**src/rtl/reg_file_pkg.sv**
```systemverilog
// Shared widths and helpers for the architectural register file and its read ports.
package reg_file_pkg;

  localparam int XLEN        = 32;
  localparam int REG_IDX_W   = 5;
  localparam int ROB_LOG_DEF = 4;

  // x0 and indices beyond the implemented register count never carry state.
  function automatic logic idx_live(input logic [REG_IDX_W-1:0] idx, input int reg_num);
    return (idx != '0) && (int'(idx) < reg_num);
  endfunction

endpackage

```
**src/rtl/reg_file_read_port.sv**
```systemverilog
// One combinational operand read port: index decode, x0 masking and same-cycle commit bypass.
module reg_read_port
  import reg_file_pkg::*;
#(
  parameter int ROB_LOG = ROB_LOG_DEF,
  parameter int REG_NUM = 32
) (
  input  logic [REG_IDX_W-1:0]             idx_i,
  input  logic                             rdy_i,
  input  logic [REG_NUM-1:0]               busy_i,
  input  logic [REG_NUM-1:0][ROB_LOG-1:0]  tag_i,
  input  logic [REG_NUM-1:0][XLEN-1:0]     value_i,
  input  logic                             commit_valid_i,
  input  logic [REG_IDX_W-1:0]             commit_index_i,
  input  logic [ROB_LOG-1:0]               commit_rob_id_i,
  input  logic [XLEN-1:0]                  commit_value_i,
  output logic                             busy_o,
  output logic [ROB_LOG-1:0]               rob_id_o,
  output logic [XLEN-1:0]                  value_o
);

  logic bypass;

  always_comb begin
    busy_o   = 1'b0;
    rob_id_o = '0;
    value_o  = '0;
    bypass   = 1'b0;
    if (idx_live(idx_i, REG_NUM)) begin
      // Only the commit that retires the current mapping may forward its value.
      bypass = rdy_i && commit_valid_i && (commit_index_i == idx_i) &&
               busy_i[idx_i] && (tag_i[idx_i] == commit_rob_id_i);
      rob_id_o = tag_i[idx_i];
      if (bypass) begin
        busy_o  = 1'b0;
        value_o = commit_value_i;
      end else begin
        busy_o  = busy_i[idx_i];
        value_o = value_i[idx_i];
      end
    end
  end

endmodule

```
**src/rtl/reg_file.sv**
```systemverilog
// Architectural register file with rename tags: commit writes from the ROB, rename from issue,
// two bypassing operand read ports.
module reg_file
  import reg_file_pkg::*;
#(
  parameter int ROB_LOG = ROB_LOG_DEF,
  parameter int REG_NUM = 32
) (
  input  logic                  clk_i,
  input  logic                  rst_ni,
  input  logic                  rdy_i,
  input  logic                  flush_i,
  input  logic                  commit_valid_i,
  input  logic [REG_IDX_W-1:0]  commit_index_i,
  input  logic [ROB_LOG-1:0]    commit_rob_id_i,
  input  logic [XLEN-1:0]       commit_value_i,
  input  logic                  issue_valid_i,
  input  logic [REG_IDX_W-1:0]  issue_dest_i,
  input  logic [ROB_LOG-1:0]    issue_rob_id_i,
  input  logic [REG_IDX_W-1:0]  rs1_index_i,
  input  logic [REG_IDX_W-1:0]  rs2_index_i,
  output logic                  rs1_busy_o,
  output logic [ROB_LOG-1:0]    rs1_rob_id_o,
  output logic [XLEN-1:0]       rs1_value_o,
  output logic                  rs2_busy_o,
  output logic [ROB_LOG-1:0]    rs2_rob_id_o,
  output logic [XLEN-1:0]       rs2_value_o
);

  logic [REG_NUM-1:0]              busy_q,  busy_d;
  logic [REG_NUM-1:0][ROB_LOG-1:0] tag_q,   tag_d;
  logic [REG_NUM-1:0][XLEN-1:0]    value_q, value_d;

  always_comb begin
    busy_d  = busy_q;
    tag_d   = tag_q;
    value_d = value_q;
    if (rdy_i) begin
      // Entry 0 is never touched, so x0 holds its reset state forever.
      for (int i = 1; i < REG_NUM; i++) begin
        if (commit_valid_i && (commit_index_i == REG_IDX_W'(i))) begin
          value_d[i] = commit_value_i;
        end
        if (flush_i) begin
          busy_d[i] = 1'b0;
        end else if (issue_valid_i && (issue_dest_i == REG_IDX_W'(i))) begin
          busy_d[i] = 1'b1;
          tag_d[i]  = issue_rob_id_i;
        end else if (commit_valid_i && (commit_index_i == REG_IDX_W'(i)) &&
                     (tag_q[i] == commit_rob_id_i)) begin
          busy_d[i] = 1'b0;
        end
      end
    end
  end

  always_ff @(posedge clk_i or negedge rst_ni) begin
    if (!rst_ni) begin
      busy_q  <= '0;
      tag_q   <= '0;
      value_q <= '0;
    end else begin
      busy_q  <= busy_d;
      tag_q   <= tag_d;
      value_q <= value_d;
    end
  end

  reg_read_port #(.ROB_LOG(ROB_LOG), .REG_NUM(REG_NUM)) u_rs1_port (
    .idx_i           (rs1_index_i),
    .rdy_i           (rdy_i),
    .busy_i          (busy_q),
    .tag_i           (tag_q),
    .value_i         (value_q),
    .commit_valid_i  (commit_valid_i),
    .commit_index_i  (commit_index_i),
    .commit_rob_id_i (commit_rob_id_i),
    .commit_value_i  (commit_value_i),
    .busy_o          (rs1_busy_o),
    .rob_id_o        (rs1_rob_id_o),
    .value_o         (rs1_value_o)
  );

  reg_read_port #(.ROB_LOG(ROB_LOG), .REG_NUM(REG_NUM)) u_rs2_port (
    .idx_i           (rs2_index_i),
    .rdy_i           (rdy_i),
    .busy_i          (busy_q),
    .tag_i           (tag_q),
    .value_i         (value_q),
    .commit_valid_i  (commit_valid_i),
    .commit_index_i  (commit_index_i),
    .commit_rob_id_i (commit_rob_id_i),
    .commit_value_i  (commit_value_i),
    .busy_o          (rs2_busy_o),
    .rob_id_o        (rs2_rob_id_o),
    .value_o         (rs2_value_o)
  );

endmodule
```
**config.mk**
```make
export PLATFORM = ihp-sg13g2
export DESIGN_NAME = reg_file
export DESIGN_NICKNAME = d
export VERILOG_FILES = /design/src/rtl/reg_file_pkg.sv /design/src/rtl/reg_file_read_port.sv /design/src/rtl/reg_file.sv
export SDC_FILE = /design/constraint.sdc
export NUM_CORES = 2
export LEC_CHECK = 0
export BUFFER_PORTS_ARGS = -buffer_cell sg13g2_buf_2
export CORE_MARGIN = 24
export CORE_UTILIZATION = 50
export CTS_BUF_LIST = sg13g2_buf_8
export DETAILED_ROUTE_END_ITERATION = 8
export GPL_TIMING_DRIVEN = 1
export PLACE_DENSITY = 0.7
export SLEW_MARGIN = 30
export SYNTH_ARGS = -nofsm -noshare
export SYNTH_HDL_FRONTEND = slang
export SYNTH_SLANG_ARGS = --single-unit
```
**constraint.sdc**
```tcl
create_clock -name clk_i -period 2.35 [get_ports clk_i]
set_clock_uncertainty 0.05 [all_clocks]
set_input_delay 0.3525 -clock clk_i [delete_from_list [all_inputs] [get_ports clk_i]]
set_output_delay 0.3525 -clock clk_i [all_outputs]
set_load 0.005 [all_outputs]
```
==> flow_summary.json <==
{
  "status": "finished, violations left",
  "violations": "fanout limit, setup timing",
  "die_h_um": 535,
  "cts_buffers": 193,
  "p_int_w": 0.0400,
  "tightest_slew_ps": 635,
  "drt-initial-drc-count": 2802,
  "std_cell_rows": 128,
  "crit_chain": "buf_2 > buf_4 > mux4_1 > nand3_1 > nand4_1 > or3_1 > xnor2_1 > nand3b_1 > nor4_2 > buf_4 > buf_16 > buf_8 > mux2_1 > buf_2",
  "crit_slowest_cell": "mux4_1",
  "grt_pass1_vias": 46423,
  "synth.avg_cell_area_um2": 25.0,
  "seqPwrFrac_pct": 62.8,
  "cp.arrival_ps": 2410,
  "routedWlPerCell_um": 51.2,
  "htree_levels": 5,
  "nNetsFinal": 5656,
  "post-route-min-period_ps": 2810,
  "tritoncts": "built",
  "hold_class": "in2reg",
  "detailed_place_hpwl_um": 218000,
  "fin_util_pct": 55.1,
  "clk_latency_ps": 490,
  "start_util_pct": 50.4,
  "power-per-cell-area_nw_per_um2": 379,
  "synth-seq-area-share_pct": 47.4,
  "drc": 0,
  "syn-num-nets": 4807,
  "ys_top_cells_by_count": "1367 x mux2_1, 1147 x dfrbpq_1, 554 x mux4_1",
  "syn_area_um2": 119000,
  "sw_frac_of_total_pct": 18.5,
  "clkTransAtPathRegs_ps": 30,
  "cp_max_fo": 8,
  "detail-route-antenna-nets": 0,
  "netlist.top_cell.by_area": "dfrbpq_1",
  "clockBufferDepth": 4,
  "holdWs_ps": 87.0,
  "layout-drive-gt1-share_pct": 14.3,
  "fillers": 11579,
  "grtUsageTotal_pct": 12.6,
  "grt-ovfl-total": 0,
  "p_leak_nw": 7580,
  "final-setup-viol-count": 67,
  "synth_ff_type": "dfrbpq_1",
  "cp.required_ps": 1950,
  "grt_max_degree": 17,
  "rsz0062_at_grt": "yes",
  "viasPerCell": 7.85,
  "peakVddDrop_v": 0.00948,
  "cp-end-kind": "output port",
  "globalplace.congestion": 0.527,
  "portBuffers": 139,
  "die-area_um2": 286000,
  "taps": 0,
  "post-route-worst-setup-slack_ps": -464,
  "antennaDiodeCount": 0,
  "finalHoldViolations": 0,
  "synth_cell_type_count": 35,
  "cap_violations": 0,
  "grt_pass1_wl_um": 408000,
  "slew_headroom_pct": 74.7,
  "vias": 44033,
  "drv_fanout": 1,
  "dpl_cell_area_um2": 124000,
  "fin_cells": 5607,
  "clkPwrFrac_pct": 24.1,
  "synth.most_common_cell": "mux2_1",
  "firstDrtPassIters": 5,
  "route.final.wire_length_um": 287000,
  "finalInstanceArea_um2": 130000,
  "critPathKind": "in2out",
  "die_x_um": 535,
  "power_switching_w": 0.00907,
  "synth_top_area_share_pct": 47.4,
  "fin_tns_setup_ps": -25760,
  "synth-seq-cells": 1147,
  "clkSinkCount": 1147,
  "max_stage_delay_ps": 260,
  "area_delta_synth_final_pct": 9.34,
  "synthCells": 4741,
  "dpl.cell_count": 5351,
  "core_um2": 235000,
  "synth.area.top_cells": "dfrbpq_1 47%, mux2_1 21%, mux4_1 18%",
  "cts_root_buf": "buf_8",
  "antenna_found_initial": 3,
  "slew_violations": 0,
  "ios": 140,
  "pwr-share-comb_pct": 13.0,
  "period_share_pct": 120,
  "start_kind": "primary input",
  "fmax_mhz": 355,
  "synth_warnings": 1
}
[final cells by class]
| type | count | area, um^2 | share of cell area (%) |
|---|---|---|---|
| flip-flops and latches | 1147 | 56200 | 43.4 |
| multi-input cells | 2888 | 55700 | 42.9 |
| repair buffers | 1349 | 12700 | 9.81 |
| clock buffers | 210 | 4950 | 3.82 |
| inverters | 11 | 63.5 | 0.0490 |
| clock inverters | 2 | 10.9 | 0.00840 |
[metrics by stage]
stage | setup WS (ps) | total power (W)
3_5_place_dp | -584 | 0.0373
6_report | -464 | 0.0491
2_1_floorplan | 198 | 0.0352
5_1_grt | -651 | 0.0502
3_3_place_gp | -564 | 0.0371
4_1_cts | -505 | 0.0488
[path summary, 6_finish.rpt]
kind	from	endpoint	slack, ps	depth (start not counted)
min in group asynchronous	rst_ni	value_q[487]$_DFFE_PN0P_	360	2
max in group asynchronous	rst_ni	value_q[783]$_DFFE_PN0P_	1090	7
setup / recovery	rs1_index_i[2]	rs1_value_o[0]	-460	14
hold reg to reg	value_q[948]$_DFFE_PN0P_	value_q[948]$_DFFE_PN0P_	280	1
hold / removal	commit_value_i[13]	value_q[269]$_DFFE_PN0P_	90	2
setup reg to reg	tag_q[105]$_DFFE_PN0P_	busy_q[26]$_DFFE_PN0P_	1270	5
[cells in the final DEF, fill, tap and decap left out, types with 21 or more instances in the layout]
master    count
nand3_1      21
and2_1       33
buf_1       790
nor4_1       40
xor2_1      132
buf_8       274
buf_4        73
mux2_1     1361
nand2b_1     29
nand2_1     112
dfrbpq_1   1124
buf_2       397
mux4_1      554
dfrbpq_2     23
o21ai_1     135
a21oi_1      85
nor3_1       59
a221oi_1     70
nor2_1      131
or2_1        35
[power groups by stage]
stage | Sequential [W] | Clock (W) | Combinational (W)
final | 0.0308 | 0.0119 | 0.00639
after global routing | 0.0310 | 0.0125 | 0.00677
after CTS | 0.0308 | 0.0117 | 0.00631
after detailed placement | 0.0310 | 0 | 0.00625
after global placement | 0.0310 | 0 | 0.00617
after floorplan | 0.0305 | 0 | 0.00470
[flip-flops by register name, summed over array words and instances, names as in the netlist]
signal   cells
busy_q      31
tag_q      124
value_q    992
[worst max-delay path, delay by kind of cell]
kind / cells / cell delay [ps]
multiplexers: 2 / 450
AND/OR/NAND/NOR: 5 / 720
buffers and inverters: 6 / 790
XOR/XNOR: 1 / 80
[cells by family (layout without fill, tap and decap cells)]
kind of cell | after synthesis | count (layout) | share of synthesized area, %
xor gates and xnor gates | 143 | 143 | 1.75
buffers and inverters | 706 | 1572 | 5.70
DFF | 1147 | 1147 | 47.4
and+or+nand+nor | 511 | 511 | 3.69
AOI/OAI and AO/OA | 313 | 313 | 2.75
muxes | 1921 | 1921 | 38.7
[metal layers]
layer | track usage [%] | wire length, um | part of all wire (%)
Metal2 | 28.6 | 139000 | 48
Metal4 | 0.270 | 9180 | 3.2
Metal3 | 21.9 | 139000 | 48
Metal5 | 0 | 148 | 0.052
[timing repair]
action / 4_1_cts / 5_1_grt
gates resized for setup: 92 / 18
setup buffers: 14 / 23
hold buffers: 8 / 3
pin swaps: 15 / 8
endpoints found under the setup margin: 66 / 66
endpoints found under the hold margin: 24 / 6
Power figures use the tool's default switching activity.
